## config.mk

```make
export PLATFORM = ihp-sg13g2
export DESIGN_NAME = clk_period_meter_flat
export DESIGN_NICKNAME = d
export VERILOG_FILES = /design/src/rtl/clk_period_meter_pkg.sv /design/src/rtl/clk_period_meter_if.sv /design/src/rtl/clk_period_meter_rise_detect.sv /design/src/rtl/clk_period_meter.sv /design/src/flat_wrapper.sv
export SDC_FILE = /design/constraint.sdc
export NUM_CORES = 1
export LEC_CHECK = 0
export BUFFER_PORTS_ARGS = -buffer_cell sg13g2_buf_1
export CAP_MARGIN = 20
export CORE_ASPECT_RATIO = 0.8
export CORE_UTILIZATION = 50
export DETAILED_ROUTE_END_ITERATION = 10
export HOLD_SLACK_MARGIN = 0.1
export PLACE_DENSITY_LB_ADDON = 0.2
export REMOVE_ABC_BUFFERS = 1
export SYNTH_ARGS = -nofsm -noshare
export SYNTH_HDL_FRONTEND = slang
export SYNTH_SLANG_ARGS = --single-unit
```

## constraint.sdc

```tcl
create_clock -name clk -period 1.2 [get_ports clk]
set_input_delay 0.12 -clock clk [delete_from_list [all_inputs] [get_ports clk]]
set_output_delay 0.12 -clock clk [all_outputs]
set_load 0.03 [all_outputs]
```

## src/rtl/clk_period_meter_pkg.sv

```systemverilog
// Shared types and constants for the divided-clock period meter.
package clk_meter_pkg;

    typedef enum logic [1:0] {
        IDLE,
        ARM,
        MEASURE,
        DONE
    } meter_state_e;

    localparam logic [2:0] SEL_DIV2  = 3'd0;
    localparam logic [2:0] SEL_DIV4  = 3'd1;
    localparam logic [2:0] SEL_DIV8  = 3'd2;
    localparam logic [2:0] SEL_DIV16 = 3'd3;
    localparam logic [2:0] SEL_DIV32 = 3'd4;
    localparam logic [2:0] SEL_MAX   = 3'd4;

    // Nominal period, in clk cycles, of divider output 'sel'.
    function automatic int expected_period(input logic [2:0] sel);
        return 2 << sel;
    endfunction

endpackage

```

## src/rtl/clk_period_meter_if.sv

```systemverilog
// Request/result bundle between a controller and the period meter.
interface clk_period_meter_if #(
    parameter int CNT_W = 16
);
    logic [2:0]       sel;
    logic             start;
    logic             busy;
    logic             done;
    logic [CNT_W-1:0] period;
    logic [CNT_W-1:0] high_cnt;
    logic             timeout;

    modport master (
        output sel, start,
        input  busy, done, period, high_cnt, timeout
    );

    modport slave (
        input  sel, start,
        output busy, done, period, high_cnt, timeout
    );
endinterface

```

## src/rtl/clk_period_meter_rise_detect.sv

```systemverilog
// Rising-edge detector with a preloadable history bit, so a fresh selection
// never produces an edge in the cycle it is chosen.
module rise_detect (
    input  logic clk,
    input  logic rst_n,
    input  logic cur,
    input  logic load,
    input  logic load_val,
    output logic rise
);
    logic prev_q;
    logic prev_d;

    always_comb begin
        prev_d = load ? load_val : cur;
    end

    always_ff @(posedge clk or negedge rst_n) begin
        if (!rst_n) begin
            prev_q <= 1'b0;
        end else begin
            prev_q <= prev_d;
        end
    end

    assign rise = cur & ~prev_q;
endmodule

```

## src/rtl/clk_period_meter.sv

```systemverilog
// Measures period and high time of one divided clock, in master clk cycles,
// between two consecutive sampled rising edges.
module clk_period_meter
    import clk_meter_pkg::*;
#(
    parameter int CNT_W   = 16,
    parameter int TIMEOUT = 1000
) (
    input  logic                clk,
    input  logic                rst_n,
    input  logic [4:0]          div_in,
    clk_period_meter_if.slave   bus
);
    localparam logic [CNT_W-1:0] TMO = CNT_W'(TIMEOUT);

    meter_state_e     state_q, state_d;
    logic [2:0]       sel_q, sel_d;
    logic [CNT_W-1:0] cnt_q, cnt_d;
    logic [CNT_W-1:0] acc_q, acc_d;
    logic [CNT_W-1:0] period_q, period_d;
    logic [CNT_W-1:0] high_q, high_d;
    logic             busy_q, busy_d;
    logic             done_q, done_d;
    logic             timeout_q, timeout_d;

    logic [7:0]       div_ext;
    logic             sel_ok;
    logic             cur;
    logic             rise;
    logic             load;
    logic [CNT_W-1:0] cur_w;

    // Padding to 8 bits keeps any 3-bit index in range; invalid selects read 0.
    assign div_ext = {3'b000, div_in};
    assign sel_ok  = (bus.sel <= SEL_MAX);
    assign cur     = div_ext[sel_q];
    assign cur_w   = {{(CNT_W-1){1'b0}}, cur};
    assign load    = (state_q == IDLE) && bus.start && sel_ok;

    rise_detect u_rise (
        .clk      (clk),
        .rst_n    (rst_n),
        .cur      (cur),
        .load     (load),
        .load_val (div_ext[bus.sel]),
        .rise     (rise)
    );

    always_comb begin
        state_d   = state_q;
        sel_d     = sel_q;
        cnt_d     = cnt_q;
        acc_d     = acc_q;
        period_d  = period_q;
        high_d    = high_q;
        timeout_d = timeout_q;
        case (state_q)
            IDLE: begin
                if (bus.start) begin
                    period_d = '0;
                    high_d   = '0;
                    if (sel_ok) begin
                        sel_d     = bus.sel;
                        timeout_d = 1'b0;
                        cnt_d     = '0;
                        acc_d     = '0;
                        state_d   = ARM;
                    end else begin
                        timeout_d = 1'b1;
                        state_d   = DONE;
                    end
                end
            end
            ARM: begin
                if (rise) begin
                    cnt_d   = {{(CNT_W-1){1'b0}}, 1'b1};
                    acc_d   = cur_w;
                    state_d = MEASURE;
                end else if (cnt_q == TMO) begin
                    timeout_d = 1'b1;
                    state_d   = DONE;
                end else begin
                    cnt_d = cnt_q + 1'b1;
                end
            end
            MEASURE: begin
                // A rise in the same cycle as the limit still yields a result.
                if (rise) begin
                    period_d = cnt_q;
                    high_d   = acc_q;
                    state_d  = DONE;
                end else if (cnt_q == TMO) begin
                    timeout_d = 1'b1;
                    period_d  = '0;
                    high_d    = '0;
                    state_d   = DONE;
                end else begin
                    cnt_d = cnt_q + 1'b1;
                    acc_d = acc_q + cur_w;
                end
            end
            DONE: begin
                state_d = IDLE;
            end
            default: begin
                state_d = IDLE;
            end
        endcase
        busy_d = (state_d == ARM) || (state_d == MEASURE);
        done_d = (state_d == DONE);
    end

    always_ff @(posedge clk or negedge rst_n) begin
        if (!rst_n) begin
            state_q   <= IDLE;
            sel_q     <= '0;
            cnt_q     <= '0;
            acc_q     <= '0;
            period_q  <= '0;
            high_q    <= '0;
            busy_q    <= 1'b0;
            done_q    <= 1'b0;
            timeout_q <= 1'b0;
        end else begin
            state_q   <= state_d;
            sel_q     <= sel_d;
            cnt_q     <= cnt_d;
            acc_q     <= acc_d;
            period_q  <= period_d;
            high_q    <= high_d;
            busy_q    <= busy_d;
            done_q    <= done_d;
            timeout_q <= timeout_d;
        end
    end

    assign bus.busy     = busy_q;
    assign bus.done     = done_q;
    assign bus.period   = period_q;
    assign bus.high_cnt = high_q;
    assign bus.timeout  = timeout_q;
endmodule

```

## src/flat_wrapper.sv

```systemverilog
// flat-port wrapper written by rule: the top's interface ports become plain ports
module clk_period_meter_flat import clk_meter_pkg::*;
#(
    parameter int CNT_W   = 16,
    parameter int TIMEOUT = 1000
)
  (clk, rst_n, div_in, bus_sel, bus_start, bus_busy, bus_done, bus_period, bus_high_cnt, bus_timeout);
  clk_period_meter_if #(.CNT_W(CNT_W)) bus_i ();
  input  logic clk;
  input  logic rst_n;
  input  logic [4:0] div_in;
  input wire logic [$bits(bus_i.sel)-1:0] bus_sel;
  input wire logic [$bits(bus_i.start)-1:0] bus_start;
  output wire logic [$bits(bus_i.busy)-1:0] bus_busy;
  output wire logic [$bits(bus_i.done)-1:0] bus_done;
  output wire logic [$bits(bus_i.period)-1:0] bus_period;
  output wire logic [$bits(bus_i.high_cnt)-1:0] bus_high_cnt;
  output wire logic [$bits(bus_i.timeout)-1:0] bus_timeout;
  assign bus_i.sel = bus_sel;
  assign bus_i.start = bus_start;
  assign bus_busy = bus_i.busy;
  assign bus_done = bus_i.done;
  assign bus_period = bus_i.period;
  assign bus_high_cnt = bus_i.high_cnt;
  assign bus_timeout = bus_i.timeout;
  clk_period_meter #(.CNT_W(CNT_W), .TIMEOUT(TIMEOUT)) u_core (.clk(clk), .rst_n(rst_n), .div_in(div_in), .bus(bus_i));
endmodule
```

==> impl_metrics.yaml, run 1 <==
finish:
  antenna_cells: 0
  multi_input_area_um2: 2640
  final_cells: 590
  post-route-util_pct: 69.1
  seqCellArea_um2: 3580
  synthToLayoutAreaGrowth_pct: 31.1
  drive_gt1_share_pct: 15.1
  fill_cells: 632
  nNetsFinal: 596
floorplanning:
  dieHeight_um: 138
  core-area_um2: 12600
  die_w_um: 164
  initial_core_util_pct: 52.7
  rows: 26
  io_pins: 46
  taps: 0
  dieArea_um2: 22700
global_routing:
  antenna_found_initial: 0
  grt_pass1_wl_um: 21900
  grt_pass1_vias: 3644
  overflow: 0
  track_usage_pct: 8.34
  grt_max_degree: 17
synth:
  ys_warn_count: 1
  synthCells: 397
  ys_seq_area_share_pct: 53.7
  synth_top_cell_area_share_pct: 53.7
  netlist_area_um2: 6660
  yosys-top-cells-count: "73 x dfrbpq_1, 44 x inv_1, 40 x o21ai_1, 37 x a22oi_1, 26 x nand3_1"
  yosysMostFrequentCell: "dfrbpq_1"
  yosysUniqueCellTypes: 33
  ys_seq_elements: 73
  syn-mean-instance-area_um2: 16.8
  synthTopCellsByArea: "dfrbpq_1 54%, a22oi_1 6.0%, o21ai_1 5.4%"
  yosysTopAreaCell: "dfrbpq_1"
  synthFlopType: "dfrbpq_1"
timing:
  fin_crit_ns: 1.34
  hold_violations: 0
  drv_fanout: 1
  tightest_slew_ns: 0.231
  maxSlewHeadroom_pct: 90.8
  tns_ns: -6.55
  fin_ws_ns: -0.139
  hold_slack_ns: 0.118
  fin_skew_ns: 0.00446
  fmax_mhz: 747
  slew_viol_final: 0
  min_period_over_period_pct: 112
  setup_viol_count_final: 67
  rsz0062_at_grt: "true"
drt:
  metal2_length_um: 6850
  vias: 3492
  wl_per_cell_um: 23.1
  drcViolationCount: 0
  drt-total-wl_um: 13600
  via_per_inst: 5.92
  first_pass_iters: 4
  drt_iter0_drc: 188
  highest_layer: "Metal4"
  metal4_length_um: 466
  drtAntennaViolNets: 0
  wl_metal3_um: 6300
critical_path:
  endpoint_kind: "flip-flop"
  required_ns: 1.42
  critPathArrivalTime_ns: 1.55
  critical_path_class: "reg -> reg"
  worstPathMaxFanout: 8
  rr_worst_depth: 9
  start_kind: "flip-flop"
flow_run:
  max-cap-violations: 0
power:
  fin_total_pwr_uw: 8690
  ir_drop_v: 0.0159
  power.density_nw_per_um2: 995
  p_leak_uw: 0.296
clocking:
  htreeDepth: 4
  root_buffer: "buf_4"
  cts_tree: "done"
  clk_latency_ns: 0.33
  cts_made_buffers: 17
  clkSlewWorstSetupHoldPaths_ns: 0.03
  clock_sinks: 73
  cts_max_path_buffers: 2
placement:
  gp_congestion: 0.490
  port_buffers: 45
  dp.cells: 550
  hpwlAfterDp_um: 10200
run_status:
  failed_checks: "max-fanout violations, negative setup slack"
  outcome: "finished, violations left"
hold_path:
  hold_path.class: "in -> async"
layout by cell type, fill, tap and decap left out, types with 5 or more instances in the layout:
cell and instances:
buf_1 138, dfrbpq_1 71, inv_1 51, o21ai_1 40, a22oi_1 37, buf_8 35
buf_2 28, nand3_1 26, nor2_1 20, a21oi_1 20, nand2_1 17, a21o_1 10
and2_1 10, nand4_1 9, a221oi_1 8, nor2b_1 7, xnor2_1 7, nor2_2 6
buf_4 6, mux2_1 5, a21oi_2 5
through the flow:
| step | cell area (um2) | worst slack, ns |
|---|---|---|
| 5_1_grt | 8730 | -0.227 |
| 6_report | 8730 | -0.139 |
| 2_1_floorplan | 6410 | -0.843 |
| 3_5_place_dp | 7930 | -0.158 |
| 3_3_place_gp | 7930 | -0.103 |
| 4_1_cts | 8540 | -0.139 |
registers in the layout (all words and copies together), names as in the netlist:
| register | count |
|---|---|
| u_core.acc_q | 16 |
| u_core.bus.high_cnt | 16 |
| u_core.bus.period | 16 |
| u_core.cnt_q | 16 |
| u_core.sel_q | 3 |
| u_core.state_q | 2 |
| u_core.bus.busy | 1 |
| u_core.bus.done | 1 |
| u_core.bus.timeout | 1 |
| u_core.u_rise.prev_q | 1 |
layout make-up:
| cell class | count | area share, % |
|---|---|---|
| flip-flops and latches | 73 | 41.0 |
| clock buffers | 17 | 4.49 |
| repair buffers | 194 | 21.1 |
| multi-input cells | 255 | 30.3 |
| clock inverters | 7 | 0.436 |
| inverters | 44 | 2.74 |
metal layers:
layer   up-vias  global-route usage (%)
Metal1     1849                       -
Metal2     1555                    19.6
Metal3       88                    14.1
Metal4        0                   0.138
Metal5        -                       0
critical path: stages (launching register included):
cell      delay (ns)
dfrbpq_2        0.20
mux2_1          0.16
a22oi_1         0.14
buf_8           0.12
a21oi_2         0.08
o21ai_1         0.15
buf_4           0.17
buf_8           0.09
a22oi_1         0.07
inv_1           0.04
power breakdown:
group / switching, uW / internal [uW]
registers: 131 / 3760
logic: 1650 / 1470
clock network: 661 / 1020
total: 2440 / 6250
final timing paths:
path | startpoint | end | slack, ns
worst max-delay path | u_core.sel_q[0] | u_core.bus.period[2] | -0.14
worst min-delay path | rst_n | u_core.bus.high_cnt[5] | 0.12
worst max register to register | u_core.sel_q[0] | u_core.bus.period[2] | -0.14
worst min register to register | u_core.bus.period[9] | u_core.bus.period[9] | 0.31
max in group asynchronous | rst_n | u_core.bus.done | 0.72
min in group clk | bus_start | u_core.bus.timeout | 0.12
logic make-up after synthesis:
logic type / Yosys count / share of synthesized area, %
and+or+nand+nor: 121 / 16.6
muxes: 6 / 1.93
AOI/OAI and AO/OA: 121 / 18.9
buffers and inverters: 69 / 7.33
DFF: 73 / 53.7
xor gates and xnor gates: 7 / 1.53
repair_timing:
item,4_1_cts,5_1_grt
setup buffers,8,5
gates resized for setup,7,27
hold buffers,4,0
pin swaps,24,25
endpoints found under the hold margin,4,0
endpoints found under the setup margin,68,69
Note: power is estimated with default switching activity, not from simulation.
==> run 2: changes to the inputs <==
CORE_ASPECT_RATIO = default   (was 0.8)
==> run 2 against run 1 <==
  * Clock skew hardly changed
  * The run still ends with max-fanout violations, negative setup slack unresolved
  * Clock power hardly changed
  * Maximum frequency fell by 1.6%
  * Critical path type unchanged
  * Combinational power increased by 12%
==> impl_metrics.yaml, run 2 (synthesis results as in run 1) <==
critical_path:
  critPathArrivalTime_ns: 1.58
  cp_top_family: "compound AO/OA/AOI/OAI gates"
  path_cells: "mux2_1 -> a22oi_1 -> a21oi_2 -> o21ai_1 -> buf_2 -> buf_16 -> buf_16 -> a22oi_1 -> inv_1"
  critPathBufInv: 4
  start_kind: "flip-flop"
  endpoint_kind: "flip-flop"
  slowest_delay_ns: 0.20
  worstPathMaxFanout: 7
  critical_path_class: "reg -> reg"
  required_ns: 1.41
  slowest_stage: "dfrbpq_2"
floorplanning:
  core-area_um2: 13000
  die_w_um: 150
  initial_core_util_pct: 51.2
  io_pins: 46
  dieHeight_um: 150
  taps: 0
  rows: 30
  dieArea_um2: 22600
power:
  p_leak_uw: 0.310
  ir_drop_v: 0.0174
  fin_total_pwr_uw: 9090
  power.density_nw_per_um2: 1010
finish:
  drive_gt1_share_pct: 19.2
  fin_area_um2: 9040
  post-route-util_pct: 69.5
  synthToLayoutAreaGrowth_pct: 35.7
  final_common_cell: "buf_1"
  nNetsFinal: 600
  fill_cells: 625
  final_cells: 594
  multi_input_area_um2: 2750
  seqCellArea_um2: 3580
  antenna_cells: 0
  final_cell_mix: "137 x buf_1, 70 x dfrbpq_1, 51 x inv_1"
global_routing:
  grt_pass1_vias: 3510
  grt_pass1_wl_um: 22100
  overflow: 0
  antenna_found_initial: 0
  grt_max_degree: 17
  track_usage_pct: 8.63
drt:
  drtAntennaViolNets: 0
  vias: 3587
  drt-total-wl_um: 14000
  via_per_inst: 6.04
  drcViolationCount: 0
  first_pass_iters: 4
  drt_iter0_drc: 312
  wl_per_cell_um: 23.5
timing:
  tightest_slew_ns: 0.232
  setup_viol_count_final: 64
  fmax_mhz: 735
  hold_slack_ns: 0.138
  hold_violations: 0
  maxSlewHeadroom_pct: 90.8
  min_period_over_period_pct: 113
  rsz0062_at_grt: "true"
  fin_crit_ns: 1.36
  slew_viol_final: 0
  fin_ws_ns: -0.161
  fin_skew_ns: 0.00446
  drv_fanout: 1
clocking:
  clkSlewWorstSetupHoldPaths_ns: 0.04
  htreeDepth: 4
  clk_latency_ns: 0.33
  cts_max_path_buffers: 2
  root_buffer: "buf_4"
  clock_sinks: 73
  cts_tree: "done"
  cts_made_buffers: 17
flow_run:
  max-cap-violations: 0
placement:
  hpwlAfterDp_um: 9960
  gp_congestion: 0.466
  place_area_um2: 7890
  dp.cells: 542
  port_buffers: 45
run_status:
  failed_checks: "max-fanout violations, negative setup slack"
  outcome: "finished, violations left"
hold_path:
  hold_path.class: "in -> reg"
==> run 2: cell types whose count changed in the layout (fill, tap and decap cells not counted), moves of 2 or more <==
cell | before | now
a21oi_1 | 20 | 9
a21oi_2 | 5 | 16
buf_16 | 0 | 5
buf_2 | 28 | 30
buf_4 | 6 | 4
nor2_1 | 20 | 15
nor2_2 | 6 | 11
==> run 2: power by group <==
part | total (uW) | internal (uW) | switching (uW)
registers | 3910 | 3760 | 145
clock network | 1670 | 1020 | 653
logic | 3500 | 1750 | 1760
==> run 2: worst paths after layout <==
| path | startpoint | endpoint | slack, ns | cells after the start |
|---|---|---|---|---|
| setup / recovery | u_core.sel_q[0] | u_core.bus.high_cnt[1] | -0.16 | 9 |
| hold / removal | div_in[4] | u_core.u_rise.prev_q | 0.14 | 5 |
| setup reg to reg | u_core.sel_q[0] | u_core.bus.high_cnt[1] | -0.16 | 9 |
| hold reg to reg | u_core.acc_q[15] | u_core.bus.high_cnt[15] | 0.31 | 2 |
| max in group asynchronous | rst_n | u_core.bus.period[1] | 0.33 | 4 |
| min in group asynchronous | rst_n | u_core.bus.high_cnt[2] | 0.44 | 3 |
==> run 2: worst reg2reg max path: cells and delay by family, from the launching register on <==
family | cells | stage delay [ns]
flip-flops | 1 | 0.20
AO/OA/AOI/OAI | 4 | 0.54
buffers and inverters | 4 | 0.34
multiplexers | 1 | 0.16
==> run 2: through the flow <==
stage               TNS [ns]  setup WS (ns)
finish                 -6.77         -0.161
global route          -12.13         -0.246
CTS                    -4.91         -0.122
global placement       -7.17         -0.211
detailed placement     -8.37         -0.233
floorplan             -36.24         -0.843
==> run 2: repair_timing <==
item	in CTS	in global routing
pin swaps	45	56
hold endpoints to repair	8	0
setup buffers	14	11
gates resized for setup	47	28
hold buffers	5	0
endpoints found under the setup margin	69	69
==> run 2: layout make-up <==
class	instances	share of cell area [%]
clock buffer	17	4.34
clock inverter	7	0.422
inverter	44	2.65
multi-input combinational	255	30.4
sequential	73	39.6
timing repair buffer	198	22.6
==> run 2: per-layer routing <==
metal | vias up | GRT usage (%) | wire [um]
Metal1 | 1852 | - | -
Metal2 | 1623 | 23.5 | 7910
Metal3 | 110 | 12.2 | 5470
Metal4 | 2 | 0.102 | 586
Metal5 | - | 0 | 3
==> run 3: changes to the inputs <==
SKIP_CTS_REPAIR_TIMING = 1   (was default)
==> run 3 against run 2 <==
  * The run still ends with max-fanout violations, negative setup slack unresolved
  * Sequential share of layout area grew 1.1 points
  * Worst hold slack got worse by 0.027 ns
  * Wire length shrank 4.5%
  * Cell count shrank 0.84%
  * Maximum frequency rose by 0.69%
  * Largest power group unchanged
  * Highest routed layer is now Metal4
==> impl_metrics.yaml, run 3 (synthesis results as in run 1) <==
run_status:
  outcome: "finished, violations left"
  failed_checks: "max-fanout violations, negative setup slack"
timing:
  slew_viol_final: 0
  fin_ws_ns: -0.152
  hold_violations: 0
  tns_ns: -6.26
  tightest_slew_ns: 0.236
  min_period_over_period_pct: 113
  drv_fanout: 1
  rsz0062_at_grt: "true"
  setup_viol_count_final: 66
  fmax_mhz: 740
  maxSlewHeadroom_pct: 90.6
  hold_slack_ns: 0.112
  fin_skew_ns: 0.00564
  fin_crit_ns: 1.35
critical_path:
  reg2reg_to: "u_core.bus.period[13]"
  rr_worst_depth: 8
  r2r_start: "u_core.sel_q[0]"
  critPathArrivalTime_ns: 1.57
  critical_path_class: "reg -> reg"
  r2r_slack_ns: -0.15
  required_ns: 1.41
  start_kind: "flip-flop"
  endpoint_kind: "flip-flop"
  worstPathMaxFanout: 8
clocking:
  clock_sinks: 73
  cts_made_buffers: 17
  root_buffer: "buf_4"
  cts_max_path_buffers: 2
  clk_latency_ns: 0.34
  htreeDepth: 4
  clkSlewWorstSetupHoldPaths_ns: 0.03
  cts_tree: "done"
drt:
  wl_metal3_um: 5380
  vias: 3498
  via_per_inst: 5.94
  drt_iter0_drc: 288
  drt-total-wl_um: 13300
  drtAntennaViolNets: 0
  metal4_length_um: 520
  metal2_length_um: 7450
  first_pass_iters: 4
  wl_per_cell_um: 22.7
  drcViolationCount: 0
global_routing:
  grt_pass1_vias: 3433
  overflow: 0
  antenna_found_initial: 0
  grt_max_degree: 17
  track_usage_pct: 8.20
  grt_pass1_wl_um: 21100
flow_run:
  max-cap-violations: 0
floorplanning:
  dieHeight_um: 150
  taps: 0
  rows: 30
  die_w_um: 150
  dieArea_um2: 22600
  io_pins: 46
  core-area_um2: 13000
  initial_core_util_pct: 51.2
finish:
  drive_gt1_share_pct: 15.1
  synthToLayoutAreaGrowth_pct: 31.9
  final_cell_mix: "141 x buf_1, 70 x dfrbpq_1, 51 x inv_1"
  final_common_cell: "buf_1"
  post-route-util_pct: 67.5
  nNetsFinal: 595
  antenna_cells: 0
hold_path:
  hold_depth: 4
  worstHoldStart: "bus_start"
  hold_path.class: "in -> reg"
  min_to: "u_core.bus.timeout"
power:
  p_leak_uw: 0.323
  power.density_nw_per_um2: 1000
  ir_drop_v: 0.0213
  fin_total_pwr_uw: 8820
placement:
  gp_congestion: 0.466
  port_buffers: 45
  post-place-ws_ns: -0.233
  hpwlAfterDp_um: 9960
==> run 3: critical path: stages (launching register included) <==
cell	delay, ns
dfrbpq_2	0.20
mux2_1	0.16
a22oi_1	0.18
a21oi_2	0.13
o21ai_1	0.19
buf_2	0.16
buf_8	0.09
a22oi_1	0.07
inv_1	0.05
==> run 3: power by group <==
group,switching [uW],total [uW],internal (uW)
Clock,656,1680,1020
Combinational,1660,3240,1580
Sequential,146,3910,3760
Total,2460,8820,6360
==> run 3: routing by layer <==
metal	global-route usage, %	up-vias	part of all wire, %
Metal1	-	1840	-
Metal2	21.9	1570	56
Metal3	12.1	88	40
Metal4	0	0	3.9
Metal5	0	-	0
==> run 3: final cells by class <==
class / instances / area (um2)
Clock buffer: 17 / 392
Sequential cell: 73 / 3580
Inverter: 44 / 240
Fill cell: 638 / 4220
Clock inverter: 7 / 38.1
Multi-Input combinational cell: 255 / 2670
Timing Repair Buffer: 193 / 1870
==> run 3: worst max-delay path by stage <==
stage	startpoint	to	cells past startpoint
finish	u_core.sel_q[0]	u_core.bus.period[13]	8
global placement	u_core.cnt_q[0]	u_core.acc_q[4]	8
CTS	u_core.cnt_q[0]	u_core.acc_q[5]	8
detailed placement	u_core.cnt_q[0]	u_core.acc_q[5]	8
global route	u_core.sel_q[0]	u_core.cnt_q[12]	8
floorplan	u_core.sel_q[0]	u_core.bus.high_cnt[0]	6
==> run 3: metrics by stage <==
| stage | cell area (um2) | cells |
|---|---|---|
| CTS | 8320 | 566 |
| floorplan | 6410 | 372 |
| global route | 8790 | 589 |
| global placement | 7890 | 542 |
| detailed placement | 7890 | 542 |
| finish | 8790 | 589 |
